[src/rtl/fp32_mul_arbiter.sv]
// fp32_mul_arbiter: round-robin sharing of one external FP32 multiplier among
// NUM_REQ requesters. A granted operand pair is held on mul_a/mul_b for the
// multiplier latency, the packed result is captured and queued together with
// the owning requester index in a small response FIFO.
module fp32_mul_arbiter #(
  parameter int NUM_REQ     = 4,
  parameter int ID_W        = 2,
  parameter int MUL_LATENCY = 1,
  parameter int RSP_DEPTH   = 4
) (
  input  logic                  clk_n,
  input  logic                  rst_n,        // synchronous, active-high
  input  logic [NUM_REQ-1:0]    req_valid,
  output logic [NUM_REQ-1:0]    req_ready,
  input  logic [NUM_REQ*32-1:0] req_a,
  input  logic [NUM_REQ*32-1:0] req_b,
  output logic [31:0]           mul_a,
  output logic [31:0]           mul_b,
  input  logic                  mul_sign,
  input  logic [7:0]            mul_exponent,
  input  logic [22:0]           mul_mantissa,
  output logic                  rsp_valid,
  input  logic                  rsp_ready,
  output logic [ID_W-1:0]       rsp_id,
  output logic [31:0]           rsp_data,
  output logic                  busy
);

  localparam int CNT_W = (MUL_LATENCY < 2) ? 1 : $clog2(MUL_LATENCY + 1);
  localparam int PTR_W = (RSP_DEPTH < 2) ? 1 : $clog2(RSP_DEPTH);

  typedef enum logic [1:0] {
    ST_IDLE,
    ST_HOLD,
    ST_CAPTURE
  } state_t;

  typedef struct packed {
    logic [ID_W-1:0] id;
    logic [31:0]     data;
  } rsp_entry_t;

  state_t           state, state_next;
  logic [CNT_W-1:0] cnt, cnt_next;
  logic [ID_W-1:0]  rr_ptr;
  logic [ID_W-1:0]  cur_id;

  logic             grant_found;
  logic [ID_W-1:0]  grant_id;
  logic [ID_W-1:0]  cand;
  logic             accept;

  rsp_entry_t       fifo_mem [RSP_DEPTH];
  logic [PTR_W-1:0] wr_ptr, rd_ptr;
  logic [PTR_W:0]   fifo_count;
  logic             fifo_full;
  logic             push, pop;

  assign fifo_full = (fifo_count == (PTR_W + 1)'(RSP_DEPTH));
  assign push      = (state == ST_CAPTURE);
  assign pop       = rsp_valid & rsp_ready;
  assign accept    = |(req_valid & req_ready);

  // Round-robin scan from rr_ptr; grant only in IDLE with a free FIFO slot.
  always_comb begin
    // NOTE: every variable written here gets a default first, so no path can
    // leave it unassigned and infer a latch.
    grant_found = 1'b0;
    grant_id    = '0;
    cand        = '0;
    req_ready   = '0;
    for (int k = 0; k < NUM_REQ; k++) begin
      // NOTE: blocking assignments in combinational logic; the loop relies on
      // seeing grant_found updated within the same evaluation.
      cand = ID_W'((int'(rr_ptr) + k) % NUM_REQ);
      if (!grant_found && req_valid[cand]) begin
        grant_found = 1'b1;
        grant_id    = cand;
      end
    end
    if ((state == ST_IDLE) && !fifo_full && !rst_n && grant_found)
      req_ready[grant_id] = 1'b1;
  end

  // Next-state logic: IDLE -> HOLD on accept, HOLD for MUL_LATENCY cycles,
  // one CAPTURE cycle, back to IDLE.
  always_comb begin
    state_next = state;
    cnt_next   = cnt;
    unique case (state)
      ST_IDLE: begin
        if (accept) begin
          state_next = ST_HOLD;
          cnt_next   = '0;
        end
      end
      ST_HOLD: begin
        cnt_next = cnt + 1'b1;
        if (cnt + 1'b1 == CNT_W'(MUL_LATENCY))
          state_next = ST_CAPTURE;
      end
      ST_CAPTURE: state_next = ST_IDLE;
      default:    state_next = ST_IDLE;
    endcase
  end

  // State and hold-counter registers.
  always_ff @(posedge clk_n) begin
    if (rst_n) begin
      state <= ST_IDLE;
      cnt   <= '0;
    end else begin
      state <= state_next;
      cnt   <= cnt_next;
    end
  end

  // Operand, owner and round-robin pointer registers, loaded only on accept so
  // the multiplier inputs stay stable through HOLD and CAPTURE.
  always_ff @(posedge clk_n) begin
    if (rst_n) begin
      mul_a  <= '0;
      mul_b  <= '0;
      cur_id <= '0;
      rr_ptr <= '0;
    end else if (accept) begin
      mul_a  <= req_a[32*int'(grant_id) +: 32];
      mul_b  <= req_b[32*int'(grant_id) +: 32];
      cur_id <= grant_id;
      if (int'(grant_id) == NUM_REQ - 1)
        rr_ptr <= '0;
      else
        rr_ptr <= grant_id + 1'b1;
    end
  end

  // Response storage written at the CAPTURE edge.
  always_ff @(posedge clk_n) begin
    // NOTE: the storage array has no reset; the pointers and count define which
    // entries are live, and the output is forced to zero while empty.
    if (push)
      fifo_mem[wr_ptr] <= '{id: cur_id, data: {mul_sign, mul_exponent, mul_mantissa}};
  end

  // FIFO pointers and occupancy; reset discards any queued responses.
  always_ff @(posedge clk_n) begin
    if (rst_n) begin
      wr_ptr     <= '0;
      rd_ptr     <= '0;
      fifo_count <= '0;
    end else begin
      if (push)
        wr_ptr <= wr_ptr + 1'b1;
      if (pop)
        rd_ptr <= rd_ptr + 1'b1;
      unique case ({push, pop})
        2'b10:   fifo_count <= fifo_count + 1'b1;
        2'b01:   fifo_count <= fifo_count - 1'b1;
        default: fifo_count <= fifo_count;
      endcase
    end
  end

  assign rsp_valid = (fifo_count != '0);
  assign rsp_id    = rsp_valid ? fifo_mem[rd_ptr].id   : '0;
  assign rsp_data  = rsp_valid ? fifo_mem[rd_ptr].data : '0;
  assign busy      = (state != ST_IDLE) || rsp_valid;

endmodule

[config.mk]
export PLATFORM = ihp-sg13g2
export DESIGN_NAME = fp32_mul_arbiter
export DESIGN_NICKNAME = d
export VERILOG_FILES = /design/src/rtl/fp32_mul_arbiter.sv
export SDC_FILE = /design/constraint.sdc
export NUM_CORES = 1
export LEC_CHECK = 0
export BUFFER_PORTS_ARGS = -buffer_cell sg13g2_buf_2
export CAP_MARGIN = 20
export CORE_ASPECT_RATIO = 0.7
export CORE_MARGIN = 30
export CORE_UTILIZATION = 57
export CTS_BUF_LIST = sg13g2_buf_4
export CTS_CLUSTER_SIZE = 5
export DETAILED_ROUTE_END_ITERATION = 16
export PLACE_DENSITY = 0.89
export SLEW_MARGIN = 10
export SYNTH_ARGS = -nofsm -noshare
export SYNTH_HDL_FRONTEND = slang
export SYNTH_SLANG_ARGS = --single-unit
[constraint.sdc]
create_clock -name clk_n -period 2.6 [get_ports clk_n]
set_clock_uncertainty 0.2 [all_clocks]
set_input_delay 0.39 -clock clk_n [delete_from_list [all_inputs] [get_ports clk_n]]
set_output_delay 0.39 -clock clk_n [all_outputs]
set_load 0.05 [all_outputs]
==> flow_summary_export.csv, run 1 <==
group,metric,value,unit
floorplan,die_height,218,um
synth,synth_top_area_share,52.2,%
final_layout,layout.nets,1929,
drt,wl,55600,um
floorplan,num_rows,41,
synth,ys_types,30,
timing,period_needed,2240,ps
clocking,cts_tree,"done",
floorplan,initial_core_util,58.1,%
global_route,grt_antenna_before_repair,0,
clocking,cts.sinks,216,
floorplan,die_x,285,um
timing,slew_violations,0,
critical_path,crit_path_top_delay_cell,"buf_1",
placement,place_inst,1556,
critical_path,slowest_delay,390,ps
drt,wirelength_metal2,31400,um
critical_path,startpoint_type,"register",
synth,syn_area_per_cell,22.3,sq um
timing,finalSetupTns,0,ps
critical_path,crit_family,"buffers and inverters",
clocking,clkSlewWorstSetupHoldPaths,40,ps
timing,hold_violations,0,
synth,yosysWarnings,1,
timing,worst_pin_slew,715,ps
drt,final_antenna_net_count,0,
clocking,cts_made_buffers,53,
synth,synthCells,910,
timing,slew_headroom,71.5,%
timing,fanout_violations,0,
pwr,ir_worst_vdd,15600,uV
floorplan,ioPinCount,399,
drt,wl_per_cell,33.9,um
synth,synth_seq_cells,216,
timing,rsz0062_at_grt,"false",
critical_path,crit_arrival,1650,ps
clocking,clockBufferDepth,3,
drt,drtIter0Drc,562,
placement,gp_congestion,0.636,
final_layout,instances_no_fill,1638,
clocking,cts_setup_buffers,0,
timing,setup_viol,0,
critical_path,path_buf_inv,2,
drt,drcViolationCount,0,
global_route,grt_pass1_wl,77900,um
drt,metal4WireLength,1400,um
clocking,cts.htree.levels,3,
synth,synthTopCellsByArea,"dfrbpq_1 (52%), mux2_1 (21%), mux4_1 (6.4%)",
job,max-cap-violations,0,
drt,avgViaCountPerCell,5.79,
clocking,clk_latency,370,ps
floorplan,die-area,0.0622,sq mm
critical_path,crit_required,2010,ps
global_route,grt_max_degree,9,
synth,synth_top_area_cell,"dfrbpq_1",
hold_path,hp-class,"in2reg",
final_layout,synthToLayoutAreaGrowth,31.1,%
placement,io_buffers,398,
final_layout,n_antenna_cell,0,
pwr,power.density,362,mW/mm^2
synth,ys_seq_area_share,52.2,%
drt,vias,9483,
synth,synth_flop_cell,"dfrbpq_1",
floorplan,tap_cells,0,
clocking,cts-root-buf,"buf_4",
critical_path,cp-end-kind,"output port",
floorplan,core,0.0349,sq mm
synth,syn_area,0.0203,sq mm
critical_path,path_cells,"buf_1, mux4_1, nor2b_1, buf_2",
timing,max_freq,447,MHz
global_route,grt_util_all_layers,11.0,%
drt,dr.pass1.iters,5,
critical_path,criticalPathCategory,"reg2out",
final_layout,fillers,1402,
run_status,status,"completed",
critical_path,r2r_start,"fifo_count[1]",
placement,dp_hpwl,45200,um
timing,post-route-period-util,86.1,%
critical_path,critPathMaxFanout,7,
global_route,grt_pass1_vias,9730,
drt,wl_metal3,22700,um
global_route,grt_overflow,0,
hold_path,hp-start,"mul_mantissa[21]",
final_layout,drive_gt1_share,28.7,%
pwr,leakage,708,nW
-- cells in the final DEF (no fill, tap or decap) --
master	count
buf_2	410
mux2_1	239
dfrbpq_1	216
tiehi	216
buf_1	100
a22oi_1	89
nand2_1	83
nor2b_1	66
buf_4	57
mux4_1	34
o21ai_1	30
dlygate4sd3_1	23
nor2_1	16
nand2b_1	8
nor3_1	7
inv_1	7
a21oi_1	6
a221oi_1	4
and2_1	4
xnor2_1	4
nand3b_1	3
or2_1	3
a21o_1	3
xor2_1	3
nand3_1	2
nor2_2	1
nor2b_2	1
and4_1	1
nor4_1	1
inv_4	1
-- kinds of logic (layout without fill, tap and decap cells) --
| group | count (synthesis) | in the layout | share of synthesized area (%) |
|---|---|---|---|
| other | 1 | 216 | 0.0358 |
| xor gates and xnor gates | 7 | 7 | 0.501 |
| buffers and inverters | 85 | 598 | 4.64 |
| DFF | 216 | 216 | 52.2 |
| and+or+nand+nor | 196 | 196 | 8.00 |
| AOI/OAI and AO/OA | 132 | 132 | 6.85 |
| muxes | 273 | 273 | 27.8 |
-- synth_stat cells, types with 7 or more instances --
cell type,number
a22oi_1,89
buf_1,35
buf_2,21
buf_4,11
buf_8,11
dfrbpq_1,216
mux2_1,239
mux4_1,34
nand2_1,83
nand2b_1,8
nor2_1,16
nor2b_1,66
nor3_1,7
o21ai_1,30
-- layer usage --
metal	global-route usage (%)	part of all wire [%]
Metal2	28.6	57
Metal3	16.6	41
Metal4	0.219	2.5
Metal5	0	0
-- per-stage QoR --
step | hold slack [ps] | total power (W) | instance area (sq um) | utilization (%) | setup WS [ps]
2_1_floorplan | 61.6 | 0.00729 | 21800 | - | 438
3_3_place_gp | 68.6 | 0.00791 | 25400 | 72.7 | 510
3_5_place_dp | 75.9 | 0.00799 | 25400 | 72.7 | 414
4_1_cts | 8.89 | 0.00957 | 26200 | 75.1 | 328
5_1_grt | -5.60 | 0.00993 | 26600 | 76.2 | 234
6_report | 31.3 | 0.00962 | 26600 | 76.2 | 363
-- final timing paths --
check	endpoint	slack, ps	cells after the start
worst max register to register	mul_b[4]	630	9
worst max-delay path	rsp_data[19]	360	4
worst min-delay path	fifo_mem[2][21]	30	2
worst min register to register	mul_a[1]	90	2
-- power by group --
group          internal [W]  switching [W]  total (W)
registers           0.00536       0.000244    0.00560
clock network      0.000806       0.000812    0.00162
logic               0.00118        0.00122    0.00240
total               0.00735        0.00227    0.00962
-- layout make-up --
class	instances	area [sq um]	share of cell area [%]
tie	216	1570	5.89
inverter	6	32.7	0.123
multi-input combinational	608	8750	32.9
clock buffer	57	827	3.11
timing repair buffer	533	4820	18.1
clock inverter	2	16.3	0.0614
sequential	216	10600	39.8
-- sequential cells by signal (all words and copies together), names as in the netlist, named ones only --
signal,flops
mul_a,32
fifo_count,3
fifo_mem,136
rr_ptr,2
cur_id,2
rd_ptr,2
mul_b,32
cnt,1
state,2
wr_ptr,2
-- repair_timing --
action | CTS | global route
hold buffers | 0 | 23
setup endpoints to repair | 0 | 0
endpoints found under the hold margin | 0 | 43
gates resized for setup | 0 | 0
No activity file was read; power rests on OpenSTA's default activity.
==> inputs of run 2 (changes only) <==
--- a/config.mk
+++ b/config.mk
@@ -5,11 +5,12 @@
 export SDC_FILE = /design/constraint.sdc
 export NUM_CORES = 1
 export LEC_CHECK = 0
+export ABC_AREA = 1
 export BUFFER_PORTS_ARGS = -buffer_cell sg13g2_buf_2
 export CAP_MARGIN = 20
 export CORE_ASPECT_RATIO = 0.7
 export CORE_MARGIN = 30
-export CORE_UTILIZATION = 57
+export CORE_UTILIZATION = 59
 export CTS_BUF_LIST = sg13g2_buf_4
 export CTS_CLUSTER_SIZE = 5
 export DETAILED_ROUTE_END_ITERATION = 16
==> flow_summary_export.csv, run 2 <==
group,metric,value,unit
final_layout,top_register,"fifo_mem",
placement,dp_hpwl,54100,um
placement,gp_congestion,0.650,
final_layout,drive_gt1_share,27.1,%
job,max-cap-violations,0,
synth,ys_seq_area_share,45.5,%
timing,hold_violations,0,
critical_path,crit_arrival,1830,ps
synth,synth_compound_area_share,14.1,%
clocking,clkSlewWorstSetupHoldPaths,40,ps
hold_path,hp-class,"reg2reg",
run_status,status,"completed",
clocking,cts.htree.levels,3,
final_layout,fillers,1728,
floorplan,core,0.0385,sq mm
synth,synth_top_area_share,45.5,%
synth,synth_flop_cell,"dfrbpq_1",
pwr,ir_worst_vdd,18100,uV
floorplan,num_rows,43,
drt,topRoutingLayerUsed,"Metal5",
critical_path,regToRegSetupSlack,310,ps
critical_path,timing.critical_path.mode_cell,"buf_2",
synth,yosysWarnings,1,
floorplan,die-area,0.0672,sq mm
critical_path,startpoint_type,"input port",
final_layout,layout_commonest_cell,"buf_2",
floorplan,die_x,297,um
final_layout,final_cell_mix,"buf_2 (404), nand2_1 (300), tiehi (216)",
placement,place_ws,129,ps
synth,synth_seq_cells,216,
timing,slew_headroom,79.0,%
drt,metal4WireLength,2590,um
synth,ys_types,29,
synth,synth_comb_area_leader,"simple AND/OR/NAND/NOR gates",
global_route,grt_pass1_vias,13244,
global_route,grt_overflow,0,
pwr,leakage,739,nW
timing,fanout_violations,0,
drt,dr.pass1.iters,5,
final_layout,layout.nets,2651,
final_layout,synthToLayoutAreaGrowth,27.7,%
synth,muxShareOfSynthArea,0,%
critical_path,crit_family,"buffers and inverters",
drt,avgViaCountPerCell,5.56,
critical_path,slowest_delay,380,ps
critical_path,critPathMaxFanout,8,
timing,finalWorstSetupSlack,183,ps
floorplan,ioPinCount,399,
critical_path,criticalPathCategory,"in2out",
final_layout,n_antenna_cell,0,
clocking,clockBufferDepth,3,
floorplan,tap_cells,0,
placement,io_buffers,398,
timing,max_freq,414,MHz
global_route,grt_max_degree,9,
synth,syn_area,0.0233,sq mm
synth,synth_xor_area_share,0.250,%
clocking,cts-root-buf,"buf_4",
synth,synthCells,1593,
clocking,cts_made_buffers,53,
clocking,cts.sinks,216,
timing,slew_violations,0,
drt,final_antenna_net_count,0,
drt,wirelength_metal2,34700,um
drt,wl_per_cell,27.5,um
synth,synth_top_area_cell,"dfrbpq_1",
timing,worst_pin_slew,527,ps
drt,drcViolationCount,0,
clocking,clk_latency,370,ps
synth,synthTopCellsByArea,"dfrbpq_1 (45%), nand2_1 (9.4%), nand3_1 (8.0%)",
global_route,grt_antenna_before_repair,0,
critical_path,crit_path_top_delay_cell,"dlygate4sd3_1",
pwr,power.density,534,mW/mm^2
drt,drtIter0Drc,786,
placement,place_inst,2263,
critical_path,crit_required,2010,ps
critical_path,path_buf_inv,5,
synth,synthTopCellsByCount,"nand2_1 (301), dfrbpq_1 (216), nand3_1 (205), o21ai_1 (205), inv_1 (100)",
timing,finalSetupTns,0,ps
synth,synth-simple-area-share,30.8,%
synth,yosysMostFrequentCell,"nand2_1",
final_layout,instances_no_fill,2361,
global_route,grt_pass1_wl,94600,um
critical_path,path_cells,"dlygate4sd3_1, buf_2, inv_1, nand2_1, a221oi_1, buf_2, nand2_1, nor2_1, buf_2",
global_route,grt_util_all_layers,12.1,%
timing,period_needed,2420,ps
drt,wl,64800,um
timing,post-route-period-util,93.0,%
drt,wl_metal3,27600,um
synth,syn_area_per_cell,14.6,sq um
final_layout,largest_reg_flops,136,
drt,vias,13120,
final_layout,reg_top3,"fifo_mem x136, mul_a x32, mul_b x32",
clocking,cts_tree,"done",
timing,setup_viol,0,
floorplan,die_height,226,um
critical_path,cp-end-kind,"output port",
floorplan,initial_core_util,60.5,%
-- run 2: cell types whose count changed in the layout (fill, tap and decap cells not counted), sizes merged, moves of 88 or more --
| cell | previous run | this run |
|---|---|---|
| a21oi | 6 | 99 |
| a22oi | 89 | 1 |
| inv | 8 | 105 |
| mux2 | 239 | 0 |
| nand2 | 83 | 353 |
| nand3 | 2 | 205 |
| o21ai | 30 | 205 |
-- run 2: path summary, 6_finish.rpt --
check                  startpoint              end  depth (start not counted)
setup / recovery            rst_n     req_ready[2]                          9
hold / removal    fifo_mem[0][25]  fifo_mem[0][25]                          2
setup reg to reg        rr_ptr[0]         mul_a[6]                         17
hold reg to reg   fifo_mem[0][25]  fifo_mem[0][25]                          2
-- run 2: cells by family after synthesis --
group	after synthesis
AOI/OAI and AO/OA	340
xor gates and xnor gates	4
buffers and inverters	230
DFF	216
other	1
and+or+nand+nor	802
-- run 2: final cells by class --
type,instances,area (sq um),share of cell area [%]
Sequential cell,216,10600,35.6
Multi-Input combinational cell,1146,10500,35.3
Timing Repair Buffer,621,5640,19.0
Tie cell,216,1570,5.28
Clock buffer,57,827,2.79
Inverter,102,562,1.89
Clock inverter,3,18.1,0.0611
-- run 2: metal layers --
metal / vias up / GRT usage, %
Metal1: 6720 / -
Metal2: 5924 / 30.2
Metal5: - / 0
Metal4: 8 / 0.215
Metal3: 468 / 19.0
-- run 2: power breakdown --
| group | switching (W) | internal [W] | total, W |
|---|---|---|---|
| registers | 0.000399 | 0.00590 | 0.00630 |
| logic | 0.00532 | 0.00262 | 0.00794 |
| clock network | 0.000807 | 0.000805 | 0.00161 |
-- run 2: repair_timing --
action	in CTS	in global routing
gates resized for setup	1	5
setup buffers	0	5
endpoints found under the setup margin	1	6
hold endpoints to repair	34	0
hold buffers	33	0
-- run 2: stage by stage --
step	util [%]	instance area [sq um]	power (W)	hold WS, ps
2_1_floorplan	-	24800	0.0124	62.6
3_3_place_gp	73.5	28300	0.0138	73.7
3_5_place_dp	73.5	28300	0.0141	76.7
4_1_cts	77.1	29600	0.0158	58.8
5_1_grt	77.2	29700	0.0167	40.1
6_report	77.2	29700	0.0159	90.3
-- run 2: worst register-to-register path, delay by kind of cell (launching register included) --
| family | cells | stage delay [ps] |
|---|---|---|
| flops | 1 | 230 |
| buf+inv | 6 | 740 |
| simple gates | 11 | 990 |
==> inputs of run 3 (changes only) <==
--- a/config.mk
+++ b/config.mk
@@ -14,7 +14,7 @@
 export CTS_BUF_LIST = sg13g2_buf_4
 export CTS_CLUSTER_SIZE = 5
 export DETAILED_ROUTE_END_ITERATION = 16
-export PLACE_DENSITY = 0.89
+export PLACE_DENSITY_LB_ADDON = 0.3
 export SLEW_MARGIN = 10
 export SYNTH_ARGS = -nofsm -noshare
 export SYNTH_HDL_FRONTEND = slang
==> flow_summary_export.csv, run 3 (synthesis gave the netlist of run 2 again) <==
group,metric,value,unit
run_status,status,"completed",
final_layout,top_register,"fifo_mem",
final_layout,synthToLayoutAreaGrowth,27.0,%
pwr,power.density,535,mW/mm^2
hold_path,hp-class,"in2reg",
floorplan,core,0.0385,sq mm
critical_path,critPathMaxFanout,7,
timing,worst_pin_slew,485,ps
final_layout,n_antenna_cell,0,
pwr,ir_worst_vdd,22000,uV
placement,gp_congestion,0.639,
clocking,clockBufferDepth,3,
floorplan,initial_core_util,60.5,%
critical_path,crit_path_top_delay_cell,"dfrbpq_2",
timing,max_freq,408,MHz
critical_path,criticalPathCategory,"reg2out",
drt,drtIter0Drc,741,
clocking,cts_made_buffers,53,
clocking,clkSlewWorstSetupHoldPaths,50,ps
timing,holdWs,34.8,ps
drt,wl_per_cell,27.5,um
floorplan,die-area,0.0672,sq mm
final_layout,seqCellArea,0.0106,sq mm
clocking,clk_latency,370,ps
critical_path,startpoint_type,"register",
floorplan,num_rows,43,
clocking,cts.htree.levels,3,
clocking,cts_tree,"done",
placement,place_inst,2261,
drt,vias,13014,
placement,dp_hpwl,53800,um
drt,avgViaCountPerCell,5.54,
timing,fanout_violations,0,
drt,metal4WireLength,3020,um
drt,drcViolationCount,0,
final_layout,final_util,76.8,%
pwr,leakage,737,nW
final_layout,drive_gt1_share,27.4,%
critical_path,slowest_delay,230,ps
drt,dr.pass1.iters,5,
critical_path,crit_required,2010,ps
global_route,grt_pass1_wl,94600,um
global_route,grt_pass1_vias,13087,
final_layout,reg_top3,"fifo_mem x136, mul_a x32, mul_b x32",
timing,finalSetupTns,0,ps
final_layout,multiInputGateArea,0.0105,sq mm
final_layout,layout_commonest_cell,"buf_2",
final_layout,layout.nets,2641,
final_layout,fillers,1793,
job,max-cap-violations,0,
timing,slew_violations,0,
floorplan,die_x,297,um
final_layout,largest_reg_flops,136,
global_route,grt_util_all_layers,12.0,%
placement,io_buffers,398,
final_layout,instances_no_fill,2350,
global_route,grt_overflow,0,
global_route,grt_antenna_before_repair,0,
critical_path,timing.critical_path.mode_cell,"nand2_1",
drt,final_antenna_net_count,0,
timing,post-route-period-util,94.3,%
floorplan,die_height,226,um
global_route,grt_max_degree,9,
timing,setup_viol,0,
drt,wirelength_metal2,35800,um
timing,hold_violations,0,
drt,wl_metal3,25700,um
critical_path,path_cells,"inv_4, buf_1, nand2_1, nand2_1, nor2_2, nand4_1, nand3_1, buf_4, nand2_1, nor2_1, buf_2",
critical_path,crit_arrival,1860,ps
drt,wl,64600,um
timing,slew_headroom,80.7,%
floorplan,tap_cells,0,
final_layout,final_cell_mix,"buf_2 (411), nand2_1 (300), tiehi (216)",
clocking,cts-root-buf,"buf_4",
floorplan,ioPinCount,399,
timing,period_needed,2450,ps
clocking,cts.sinks,216,
critical_path,cp-end-kind,"output port",
==> run 3: what timing repair did <==
item / 4_1_cts / 5_1_grt
hold endpoints to repair: 27 / 0
resized for setup: 0 / 4
setup buffers: 0 / 3
hold buffers: 27 / 0
endpoints found under the setup margin: 0 / 4
==> run 3: final cells by class <==
class,instances,share of cell area [%]
sequential,216,35.8
multi-input combinational,1146,35.5
timing repair buffer,611,18.6
tie,216,5.31
clock buffer,57,2.80
inverter,102,1.90
clock inverter,2,0.0553
==> run 3: worst max-delay path, delay by kind of cell (launching register included) <==
| family | cells | cell delay [ps] |
|---|---|---|
| AND/OR/NAND/NOR | 7 | 780 |
| buffers and inverters | 4 | 470 |
| flip-flops | 1 | 230 |
==> run 3: report_power, final <==
group	internal, W	switching (W)	total, W
clock network	0.000806	0.000813	0.00162
registers	0.00590	0.000384	0.00629
logic	0.00260	0.00530	0.00791
total	0.00931	0.00650	0.0158
==> run 3: path summary, 6_finish.rpt <==
| kind | startpoint | to | slack, ps | cells past startpoint |
|---|---|---|---|---|
| hold / removal | mul_mantissa[11] | fifo_mem[3][11] | 30 | 3 |
| setup reg to reg | rr_ptr[0] | mul_a[10] | 270 | 16 |
| hold reg to reg | fifo_mem[0][30] | fifo_mem[0][30] | 90 | 2 |
| setup / recovery | rr_ptr[0] | req_ready[2] | 150 | 11 |
==> run 3: routing by layer <==
| layer | GRT usage [%] | share of wire, % | vias up |
|---|---|---|---|
| Metal4 | 0.468 | 4.7 | 6 |
| Metal2 | 31.5 | 55 | 5845 |
| Metal1 | - | - | 6694 |
| Metal5 | 0 | 0.084 | - |
| Metal3 | 17.6 | 40 | 469 |
==> run 3: per-stage QoR <==
stage | area (sq um) | power (W) | setup slack (ps)
after global placement | 28200 | 0.0138 | 366
final | 29500 | 0.0158 | 148
after detailed placement | 28200 | 0.0141 | 243
after global routing | 29500 | 0.0167 | -0.703
after floorplan | 24800 | 0.0124 | 418
after CTS | 29500 | 0.0157 | 45.4
